## config.mk

```make
export PLATFORM = ihp-sg13g2
export DESIGN_NAME = router_out_port
export DESIGN_NICKNAME = d
export VERILOG_FILES = /design/src/rtl/router_pkg.sv /design/src/rtl/router_timeout_ctr.sv /design/src/rtl/router_out_port.sv
export SDC_FILE = /design/constraint.sdc
export NUM_CORES = 1
export LEC_CHECK = 0
export ABC_CLOCK_PERIOD_IN_PS = 1200
export BUFFER_PORTS_ARGS = -buffer_cell sg13g2_buf_2
export CAP_MARGIN = 20
export CORE_UTILIZATION = 55
export CTS_BUF_LIST = sg13g2_buf_4 sg13g2_buf_8
export DETAILED_ROUTE_END_ITERATION = 8
export PLACE_DENSITY = 0.75
export SKIP_CTS_REPAIR_TIMING = 1
export SYNTH_ARGS = -nofsm -noshare
export SYNTH_HDL_FRONTEND = slang
export SYNTH_SLANG_ARGS = --single-unit
```

## constraint.sdc

```tcl
create_clock -name clock -period 1.2 [get_ports clock]
set_input_delay 0.12 -clock clock [delete_from_list [all_inputs] [get_ports clock]]
set_output_delay 0.12 -clock clock [all_outputs]
set_load 0.05 [all_outputs]
```

## src/rtl/router_pkg.sv

```systemverilog
// -----------------------------------------------------------------------------
// router_pkg
//
// Shared definitions for the router output-port drain engine.
//
// Contents:
//   state_e                 - drain FSM states (IDLE, WAIT, PRESENT, STALL)
//   LEN_MSB / LEN_LSB       - header field holding the payload length
//   ADDR_MSB / ADDR_LSB     - header field holding the destination address
//   DEFAULT_TIMEOUT_CYCLES  - un-read cycles tolerated before a FIFO flush
//   DEFAULT_TMR_W           - timer width that can hold DEFAULT_TIMEOUT_CYCLES
//   hdr_len() / hdr_addr()  - header field extractors
// -----------------------------------------------------------------------------
package router_pkg;

    // Drain FSM states.
    typedef enum logic [1:0] {
        ST_IDLE    = 2'd0,  // no packet in flight, waiting for FIFO data
        ST_WAIT    = 2'd1,  // FIFO read issued, data arrives this cycle
        ST_PRESENT = 2'd2,  // byte offered to the destination
        ST_STALL   = 2'd3   // mid-packet, FIFO ran dry
    } state_e;

    // Header layout: [7:2] payload length, [1:0] address.
    localparam int LEN_MSB  = 7;
    localparam int LEN_LSB  = 2;
    localparam int ADDR_MSB = 1;
    localparam int ADDR_LSB = 0;

    localparam int LEN_W  = LEN_MSB - LEN_LSB + 1;
    localparam int ADDR_W = ADDR_MSB - ADDR_LSB + 1;

    // Default flush timeout and a timer width that can count up to it.
    localparam int DEFAULT_TIMEOUT_CYCLES = 30;
    localparam int DEFAULT_TMR_W          = 5;

    // Payload length carried in a header byte.
    function automatic logic [LEN_W-1:0] hdr_len(input logic [7:0] hdr);
        return hdr[LEN_MSB:LEN_LSB];
    endfunction

    // Destination address carried in a header byte.
    function automatic logic [ADDR_W-1:0] hdr_addr(input logic [7:0] hdr);
        return hdr[ADDR_MSB:ADDR_LSB];
    endfunction

endpackage : router_pkg

```

## src/rtl/router_timeout_ctr.sv

```systemverilog
// -----------------------------------------------------------------------------
// router_timeout_ctr
//
// Clear/enable up-counter with a terminal-count flag. Used by the output port
// to measure how long a byte has been offered without being read.
//
// Parameters:
//   TIMEOUT_CYCLES - terminal count is flagged when the count equals
//                    TIMEOUT_CYCLES-1 (the last tolerated un-read cycle)
//   TMR_W          - counter width; 2**TMR_W must exceed TIMEOUT_CYCLES
//
// Ports:
//   clock   in  system clock, rising edge
//   resetn  in  synchronous active-low reset
//   clr_i   in  force the count to zero next cycle (wins over en_i)
//   en_i    in  increment the count next cycle
//   tc_o    out count has reached TIMEOUT_CYCLES-1
// -----------------------------------------------------------------------------
module router_timeout_ctr
    import router_pkg::*;
#(
    parameter int TIMEOUT_CYCLES = DEFAULT_TIMEOUT_CYCLES,
    parameter int TMR_W          = DEFAULT_TMR_W
) (
    input  logic clock,
    input  logic resetn,
    input  logic clr_i,
    input  logic en_i,
    output logic tc_o
);

    logic [TMR_W-1:0] cnt_q;
    logic [TMR_W-1:0] cnt_d;

    // NOTE: every combinational output gets a default assignment first, so no
    // path through the block leaves it unassigned and no latch is inferred.
    always_comb begin
        cnt_d = cnt_q;
        if (clr_i) begin
            cnt_d = '0;
        end else if (en_i) begin
            cnt_d = cnt_q + TMR_W'(1);
        end
    end

    // NOTE: sequential state is updated with non-blocking assignments so every
    // flop samples the pre-edge values, independent of block ordering.
    always_ff @(posedge clock) begin
        if (!resetn) begin
            cnt_q <= '0;
        end else begin
            cnt_q <= cnt_d;
        end
    end

    assign tc_o = (cnt_q == TMR_W'(TIMEOUT_CYCLES - 1));

endmodule : router_timeout_ctr

```

## src/rtl/router_out_port.sv

```systemverilog
// -----------------------------------------------------------------------------
// router_out_port
//
// Read-side drain engine for one router output channel. Pulls one packet at a
// time from a registered-read FIFO (one-cycle read latency), offers each byte
// to the destination with a vld_out/dst_read handshake, checks the trailing
// parity byte, and flushes the FIFO if the destination stops reading.
//
// Packet: header {len[5:0], addr[1:0]}, len payload bytes, parity byte equal
// to the XOR of header and payload.
//
// Parameters:
//   TIMEOUT_CYCLES - consecutive un-read vld_out cycles before a flush
//   TMR_W          - timeout timer width, 2**TMR_W > TIMEOUT_CYCLES
//
// Ports:
//   clock            in   system clock, rising edge
//   resetn           in   synchronous active-low reset
//   fifo_empty       in   FIFO empty flag
//   fifo_data[7:0]   in   FIFO read data, valid the cycle after fifo_rd
//   fifo_rd          out  FIFO read enable (combinational)
//   fifo_soft_reset  out  one-cycle FIFO flush on timeout (combinational)
//   dst_read         in   destination takes data_out this cycle
//   vld_out          out  data_out holds a byte for the destination
//   data_out[7:0]    out  byte offered to the destination
//   pkt_done         out  registered pulse after the parity byte is taken
//   parity_err       out  with pkt_done when the parity byte mismatched
//   timeout          out  registered pulse the cycle after fifo_soft_reset
// -----------------------------------------------------------------------------
module router_out_port
    import router_pkg::*;
#(
    parameter int TIMEOUT_CYCLES = DEFAULT_TIMEOUT_CYCLES,
    parameter int TMR_W          = DEFAULT_TMR_W
) (
    input  logic       clock,
    input  logic       resetn,
    input  logic       fifo_empty,
    input  logic [7:0] fifo_data,
    output logic       fifo_rd,
    output logic       fifo_soft_reset,
    input  logic       dst_read,
    output logic       vld_out,
    output logic [7:0] data_out,
    output logic       pkt_done,
    output logic       parity_err,
    output logic       timeout
);

    state_e           state_q;
    logic [7:0]       data_q;        // byte on data_out, held while not valid
    logic             hdr_q;         // the byte in flight is the header
    logic [LEN_W-1:0] remaining_q;   // bytes still to come after the current one
    logic [7:0]       par_acc_q;     // running XOR of header and payload
    logic             pkt_done_q;
    logic             parity_err_q;
    logic             timeout_q;

    logic             last_byte;     // current byte is the parity byte
    logic             tmr_clr;
    logic             tmr_en;
    logic             tmr_tc;

    assign vld_out   = (state_q == ST_PRESENT);
    assign last_byte = (remaining_q == '0);

    // The timer only runs while a byte is offered and not taken; any accept or
    // any other state restarts it so each byte gets a full timeout window.
    assign tmr_clr = !vld_out || dst_read;
    assign tmr_en  = vld_out && !dst_read;

    router_timeout_ctr #(
        .TIMEOUT_CYCLES (TIMEOUT_CYCLES),
        .TMR_W          (TMR_W)
    ) u_timeout_ctr (
        .clock  (clock),
        .resetn (resetn),
        .clr_i  (tmr_clr),
        .en_i   (tmr_en),
        .tc_o   (tmr_tc)
    );

    // FIFO strobes are decoded from the current state so the read lands in the
    // same cycle the decision is made. Reset masks them because IDLE alone
    // would otherwise read a non-empty FIFO while reset is held.
    always_comb begin
        fifo_rd         = 1'b0;
        fifo_soft_reset = 1'b0;
        if (resetn) begin
            unique case (state_q)
                ST_IDLE, ST_STALL: begin
                    fifo_rd = !fifo_empty;
                end
                ST_PRESENT: begin
                    if (dst_read) begin
                        fifo_rd = !last_byte && !fifo_empty;
                    end else begin
                        fifo_soft_reset = tmr_tc;
                    end
                end
                default: begin
                end
            endcase
        end
    end

    always_ff @(posedge clock) begin
        if (!resetn) begin
            state_q      <= ST_IDLE;
            data_q       <= 8'h00;
            hdr_q        <= 1'b0;
            remaining_q  <= '0;
            par_acc_q    <= 8'h00;
            pkt_done_q   <= 1'b0;
            parity_err_q <= 1'b0;
            timeout_q    <= 1'b0;
        end else begin
            pkt_done_q   <= 1'b0;
            parity_err_q <= 1'b0;
            timeout_q    <= 1'b0;

            unique case (state_q)
                ST_IDLE: begin
                    if (!fifo_empty) begin
                        hdr_q   <= 1'b1;
                        state_q <= ST_WAIT;
                    end
                end

                ST_WAIT: begin
                    data_q <= fifo_data;
                    if (hdr_q) begin
                        // Payload plus the parity byte. A length of 63 wraps
                        // to 0 in the 6-bit counter.
                        remaining_q <= hdr_len(fifo_data) + LEN_W'(1);
                        par_acc_q   <= fifo_data;
                    end
                    state_q <= ST_PRESENT;
                end

                ST_PRESENT: begin
                    if (dst_read) begin
                        if (last_byte) begin
                            pkt_done_q   <= 1'b1;
                            parity_err_q <= (par_acc_q != data_q);
                            state_q      <= ST_IDLE;
                        end else begin
                            remaining_q <= remaining_q - LEN_W'(1);
                            // The header already seeded the accumulator.
                            if (!hdr_q) begin
                                par_acc_q <= par_acc_q ^ data_q;
                            end
                            hdr_q   <= 1'b0;
                            state_q <= fifo_empty ? ST_STALL : ST_WAIT;
                        end
                    end else if (tmr_tc) begin
                        // Flush: the FIFO is cleared by fifo_soft_reset this
                        // cycle, so whatever is left of the packet is dropped.
                        hdr_q       <= 1'b0;
                        remaining_q <= '0;
                        par_acc_q   <= 8'h00;
                        timeout_q   <= 1'b1;
                        state_q     <= ST_IDLE;
                    end
                end

                ST_STALL: begin
                    if (!fifo_empty) begin
                        state_q <= ST_WAIT;
                    end
                end

                default: begin
                    state_q <= ST_IDLE;
                end
            endcase
        end
    end

    assign data_out   = data_q;
    assign pkt_done   = pkt_done_q;
    assign parity_err = parity_err_q;
    assign timeout    = timeout_q;

endmodule : router_out_port

```

==> flow_summary_export.csv, run 1 <==
group,metric,value,unit
global_routing,grt_start_max_net_pins,9,
min_path,hold-path-endpoint,"data_out[0]$_SDFFE_PN0P_",
setup_path,cp-start-kind,"register",
min_path,worst_hold_path.num_cells,3,
sta,finalHoldViolations,0,
route,drt-total-wl,6.94,mm
synth,synth_comb_area_leader,"simple AND/OR/NAND/NOR gates",
global_routing,overflow,0,
setup_path,cp.required,1080,ps
global_routing,antenna_found_initial,0,
setup_path,regToRegStartpoint,"remaining_q[4]$_SDFFE_PN0P_",
route,final_antenna_net_count,0,
clock_tree,clock_sinks,33,
min_path,hold_path.class,"in -> reg",
setup_path,r2r_slack,40,ps
final_layout,drive_gt1_frac,0.179,
sta,slew_violations,0,
sta,drv_fanout,0,
synth,synth_ff_type,"dfrbpq_1",
place,hpwlAfterDp,5.07,mm
place,gp_congestion,0.471,
floorplanning,die_h,115,um
setup_path,cp_slowest_cell,"dfrbpq_2",
floorplanning,rows,20,
clock_tree,max-clock-path-buffers,2,
setup_path,crit_family,"simple AND/OR/NAND/NOR gates",
clock_tree,h-tree-depth,3,
sta,rsz0062_at_grt,"yes",
setup_path,crit_buf_inv,2,
setup_path,r2r-end,"remaining_q[5]$_SDFFE_PN0P_",
setup_path,critical_path_arrival,1040,ps
route,wl_per_cell,20.4,um
setup_path,worstPathCellList,"nand2b_2 > buf_2 > a21oi_2 > nor4_2 > buf_8",
sta,max_freq,860,MHz
final_layout,fill_cells,305,
route,drc,0,
synth,synth-simple-area-share,0.258,
power_and_ir_drop,powerDensity,561,nW/um^2
global_routing,grt_pass1_vias,1879,
floorplanning,io_pins,26,
synth,yosysWarnings,1,
synth,ys_seq_area_frac,0.454,
sta,fin_worst_skew,3.74,ps
power_and_ir_drop,ir_drop,4.94,mV
clock_tree,cts_tree,"built",
floorplanning,taps,0,
route,vias_per_cell,5.53,
synth,yosysTopAreaCell,"dfrbpq_1",
final_layout,finalInstanceArea,4450,um^2
outcome,status,"completed",
sta,tightest_slew,238,ps
global_routing,grt_pass1_wl,10.9,mm
synth,yosys-top-cells-area,"dfrbpq_1 45%, o21ai_1 8.2%, nor2_1 4.9%",
floorplanning,dieArea,13300,um^2
synth,synth_area_per_cell,14.6,um^2
place,placed_area,4100,um^2
power_and_ir_drop,p_leak,0.120,uW
floorplanning,core-area,6060,um^2
final_layout,fin_nets,347,
sta,slew_headroom,0.905,
final_layout,area_delta_synth_final,25.0,%
sta,fin_crit,1160,ps
setup_path,slowest_delay,210,ps
clock_tree,clk_pin_slew,40,ps
sta,finalSetupViolations,0,
clock_tree,worstSkewPairLatency,220,ps
synth,synth_seq_cells,33,
synth,muxShareOfSynthArea,0,
synth,yosys.cell_types.count,27,
sta,setup_tns,0,ps
synth,synth_xor_area_frac,0.0694,
setup_path,reg2reg_depth,9,
place,port_buffers,25,
clock_tree,cts_made_buffers,9,
route,vias,1880,
min_path,hp-start,"fifo_data[0]",
floorplanning,initial_core_util,0.587,
setup_path,crit_fanout,7,
floorplanning,die_w,115,um
route,drt_first_pass_iters,4,
setup_path,critPathKind,"reg -> out",
setup_path,endpoint_kind,"primary output",
route,drt_first_iter_violations,130,
sta,min_period_over_period,0.969,
job,cap_violations,0,
synth,synth_top_area_frac,0.454,
synth,synth_compound_area_frac,0.172,
global_routing,grt.total_usage,0.0722,
synth,syn_area,3560,um^2
synth,netlist_instances,243,
clock_tree,ctsRootBufferMaster,"buf_4",
final_layout,antennaDiodeCount,0,
## sequential cells by signal, summed over array words and instances (netlist names)
register / flops
remaining_q: 6
pkt_done: 1
data_out: 8
par_acc_q: 8
timeout: 1
parity_err: 1
state_q: 2
u_timeout_ctr.cnt_q: 5
hdr_q: 1
## tightest hold or removal path, stage by stage
cell	delay, ps
buf_2	60
nand2_1	30
a21oi_1	50
## placed cells by master (no fill, tap or decap), types with 13 or more instances in the layout
cell / instances
a21oi_1: 14
nand2_1: 21
nand2b_1: 13
dfrbpq_1: 26
buf_2: 29
buf_1: 26
o21ai_1: 32
nor2_1: 22
inv_1: 20
tiehi: 33
## power by group
group | switching (uW) | internal (uW) | total (uW)
Combinational | 212 | 139 | 351
Sequential | 24.5 | 1540 | 1570
Clock | 283 | 292 | 575
Total | 520 | 1970 | 2490
## how the worst max path moves through the flow
stage / startpoint / endpoint / slack [ps] / depth (start not counted)
2_1_floorplan: state_q[1]$_SDFFE_PN0P_ / fifo_soft_reset / 50 / 5
3_3_place_gp: u_timeout_ctr.cnt_q[0]$_SDFFE_PP0P_ / remaining_q[1]$_SDFFE_PN0P_ / -3 / 5
3_5_place_dp: u_timeout_ctr.cnt_q[0]$_SDFFE_PP0P_ / remaining_q[4]$_SDFFE_PN0P_ / -20 / 5
4_1_cts: remaining_q[2]$_SDFFE_PN0P_ / fifo_rd / -100 / 6
5_1_grt: remaining_q[4]$_SDFFE_PN0P_ / remaining_q[5]$_SDFFE_PN0P_ / -70 / 9
6_report: state_q[0]$_SDFFE_PN0P_ / fifo_rd / 40 / 5
## layout make-up
type | instances | area (um^2) | share of cell area
Clock inverter | 7 | 38.1 | 0.00857
Clock buffer | 9 | 131 | 0.0294
Sequential cell | 33 | 1630 | 0.366
Inverter | 14 | 78.0 | 0.0175
Multi-Input combinational cell | 185 | 1810 | 0.408
Tie cell | 33 | 240 | 0.0539
Timing Repair Buffer | 59 | 519 | 0.117
## routing by layer
| layer | vias up | GRT usage | routed length [um] |
|---|---|---|---|
| Metal1 | 1010 | - | - |
| Metal2 | 823 | 0.194 | 3830 |
| Metal3 | 47 | 0.106 | 2940 |
| Metal4 | 0 | 0 | 174 |
| Metal5 | - | 0 | 0 |
## Yosys cell counts, types with 2 or more instances
cell type,count
a21o_1,2
a21oi_1,15
a221oi_1,2
a22oi_1,12
and2_1,5
buf_1,6
buf_2,4
dfrbpq_1,33
inv_1,13
nand2_1,23
nand2b_1,14
nand3_1,7
nand3b_1,4
nand4_1,5
nor2_1,24
nor2b_1,4
nor3_1,3
nor3_2,2
nor4_1,4
o21ai_1,32
or2_1,8
xnor2_1,5
xor2_1,12
## through the flow
step / utilization / std cells / hold slack, ps / worst slack, ps / power, uW
after global placement: 0.677 / 311 / 304 / -2.94 / 1900
after floorplan: - / 275 / 224 / 54.5 / 1800
after global routing: 0.734 / 340 / 55.1 / -74.8 / 2590
after CTS: 0.705 / 327 / 64.9 / -95.5 / 2470
after detailed placement: 0.677 / 311 / 303 / -18.5 / 1900
final: 0.734 / 340 / 74.0 / 37.7 / 2490
## cell families after synthesis
family	Yosys count
buf+inv	24
compound gates	63
xor+xnor	17
flops	33
simple gates	105
other cells	1
Note: power is estimated with default switching activity, not from simulation.
==> run 2, diff against run 1 <==
- CORE_ASPECT_RATIO: unset -> 1.1
==> flow_summary_export.csv, run 2 (synthesized netlist as in run 1, its figures left out) <==
group,metric,value,unit
outcome,status,"finished with violations",
outcome,violations,"setup timing",
sta,max_freq,832,MHz
power_and_ir_drop,power,2480,uW
route,vias_per_cell,5.62,
global_routing,overflow,0,
floorplanning,io_pins,26,
setup_path,slowest_delay,190,ps
global_routing,grt_pass1_wl,11.0,mm
setup_path,crit_family,"buffers and inverters",
final_layout,fill_cells,312,
sta,finalHoldViolations,0,
clock_tree,clock_sinks,33,
sta,fin_crit,1200,ps
sta,slew_headroom,0.893,
floorplanning,core-area,6060,um^2
setup_path,cp.required,1080,ps
setup_path,worstPathCellList,"nand2b_2 > buf_2 > buf_2 > a21oi_1 > nor4_2 > buf_4",
global_routing,grt_pass1_vias,1854,
setup_path,critical_path_arrival,1080,ps
clock_tree,clk_pin_slew,40,ps
floorplanning,die_h,119,um
final_layout,drive_gt1_frac,0.165,
final_layout,multiInputGateArea,1810,um^2
final_layout,antennaDiodeCount,0,
place,gp_congestion,0.484,
clock_tree,cts_made_buffers,9,
floorplanning,initial_core_util,0.587,
route,drt-total-wl,6.94,mm
sta,min_period_over_period,1.00,
sta,fin_worst_skew,5.73,ps
sta,worst_slack,-2.39,ps
min_path,hold_path.class,"in -> reg",
place,hpwlAfterDp,5.16,mm
setup_path,critPathKind,"reg -> out",
setup_path,crit_fanout,7,
setup_path,crit_buf_inv,3,
setup_path,endpoint_kind,"primary output",
setup_path,critPathMostFrequentCell,"buf_2",
final_layout,mostFrequentLayoutCell,"tiehi",
floorplanning,rows,21,
global_routing,grt_start_max_net_pins,9,
final_layout,final_cell_mix,"33 x tiehi, 32 x o21ai_1, 30 x dfrbpq_1",
global_routing,grt.total_usage,0.0751,
clock_tree,cts_tree,"built",
route,wl_per_cell,20.5,um
floorplanning,dieArea,13300,um^2
sta,rsz0062_at_grt,"yes",
sta,drv_fanout,0,
final_layout,finalInstanceArea,4450,um^2
final_layout,seq_area,1620,um^2
setup_path,cp_slowest_cell,"dfrbpq_1",
place,port_buffers,25,
clock_tree,ctsRootBufferMaster,"buf_4",
job,cap_violations,0,
clock_tree,worstSkewPairLatency,220,ps
sta,tightest_slew,268,ps
route,drc,0,
place,placed_area,4130,um^2
clock_tree,h-tree-depth,3,
sta,slew_violations,0,
floorplanning,taps,0,
global_routing,antenna_found_initial,0,
route,dr_wl_metal3,3.00,mm
sta,finalSetupViolations,1,
route,vias,1906,
final_layout,fin_nets,346,
power_and_ir_drop,p_leak,0.119,uW
route,wl_metal4,271,um
route,drt_first_iter_violations,159,
route,final_antenna_net_count,0,
clock_tree,max-clock-path-buffers,2,
power_and_ir_drop,ir_drop,4.25,mV
route,wl_metal2,3.65,mm
power_and_ir_drop,powerDensity,558,nW/um^2
setup_path,cp-start-kind,"register",
route,drt_first_pass_iters,4,
floorplanning,die_w,112,um
final_layout,area_delta_synth_final,25.0,%
-- run 2: stage by stage --
step                       util  TNS, ps  setup WS (ps)  std cells  hold WS (ps)
final                     0.734    -2.39          -2.39        339          79.3
after floorplan               -        0           54.5        275           224
after CTS                 0.709     -138           -101        327          69.7
after global routing      0.734     -417           -113        339          60.9
after detailed placement  0.681        0           23.8        311           306
after global placement    0.681        0           24.0        311           303
-- run 2: worst min-delay path, cell delays in order --
cell	delay, ps
buf_2	60
nand2_1	30
a21oi_1	50
-- run 2: final cells by class --
class                           count  area share
Clock inverter                      7     0.00856
Multi-Input combinational cell    185       0.407
Clock buffer                        9      0.0294
Sequential cell                    33       0.365
Tie cell                           33      0.0538
Timing Repair Buffer               58       0.119
Inverter                           14      0.0175
-- run 2: worst paths after layout --
path | slack [ps] | start | end | cells past startpoint
max | -2 | state_q[0]$_SDFFE_PN0P_ | fifo_rd | 6
min | 80 | fifo_data[1] | data_out[1]$_SDFFE_PN0P_ | 3
max reg2reg | 60 | u_timeout_ctr.cnt_q[2]$_SDFFE_PP0P_ | remaining_q[4]$_SDFFE_PN0P_ | 7
min reg2reg | 320 | remaining_q[5]$_SDFFE_PN0P_ | remaining_q[5]$_SDFFE_PN0P_ | 2
-- run 2: metal layers --
| layer | part of all wire | GRT usage | up-vias |
|---|---|---|---|
| Metal1 | - | - | 1006 |
| Metal2 | 0.53 | 0.193 | 838 |
| Metal3 | 0.43 | 0.117 | 60 |
| Metal5 | 0.0030 | 0 | - |
| Metal4 | 0.039 | 0.000361 | 2 |
-- run 2: power breakdown --
part	total, uW	switching, uW	internal, uW
logic	349	211	138
clock network	571	279	292
registers	1560	23.2	1540
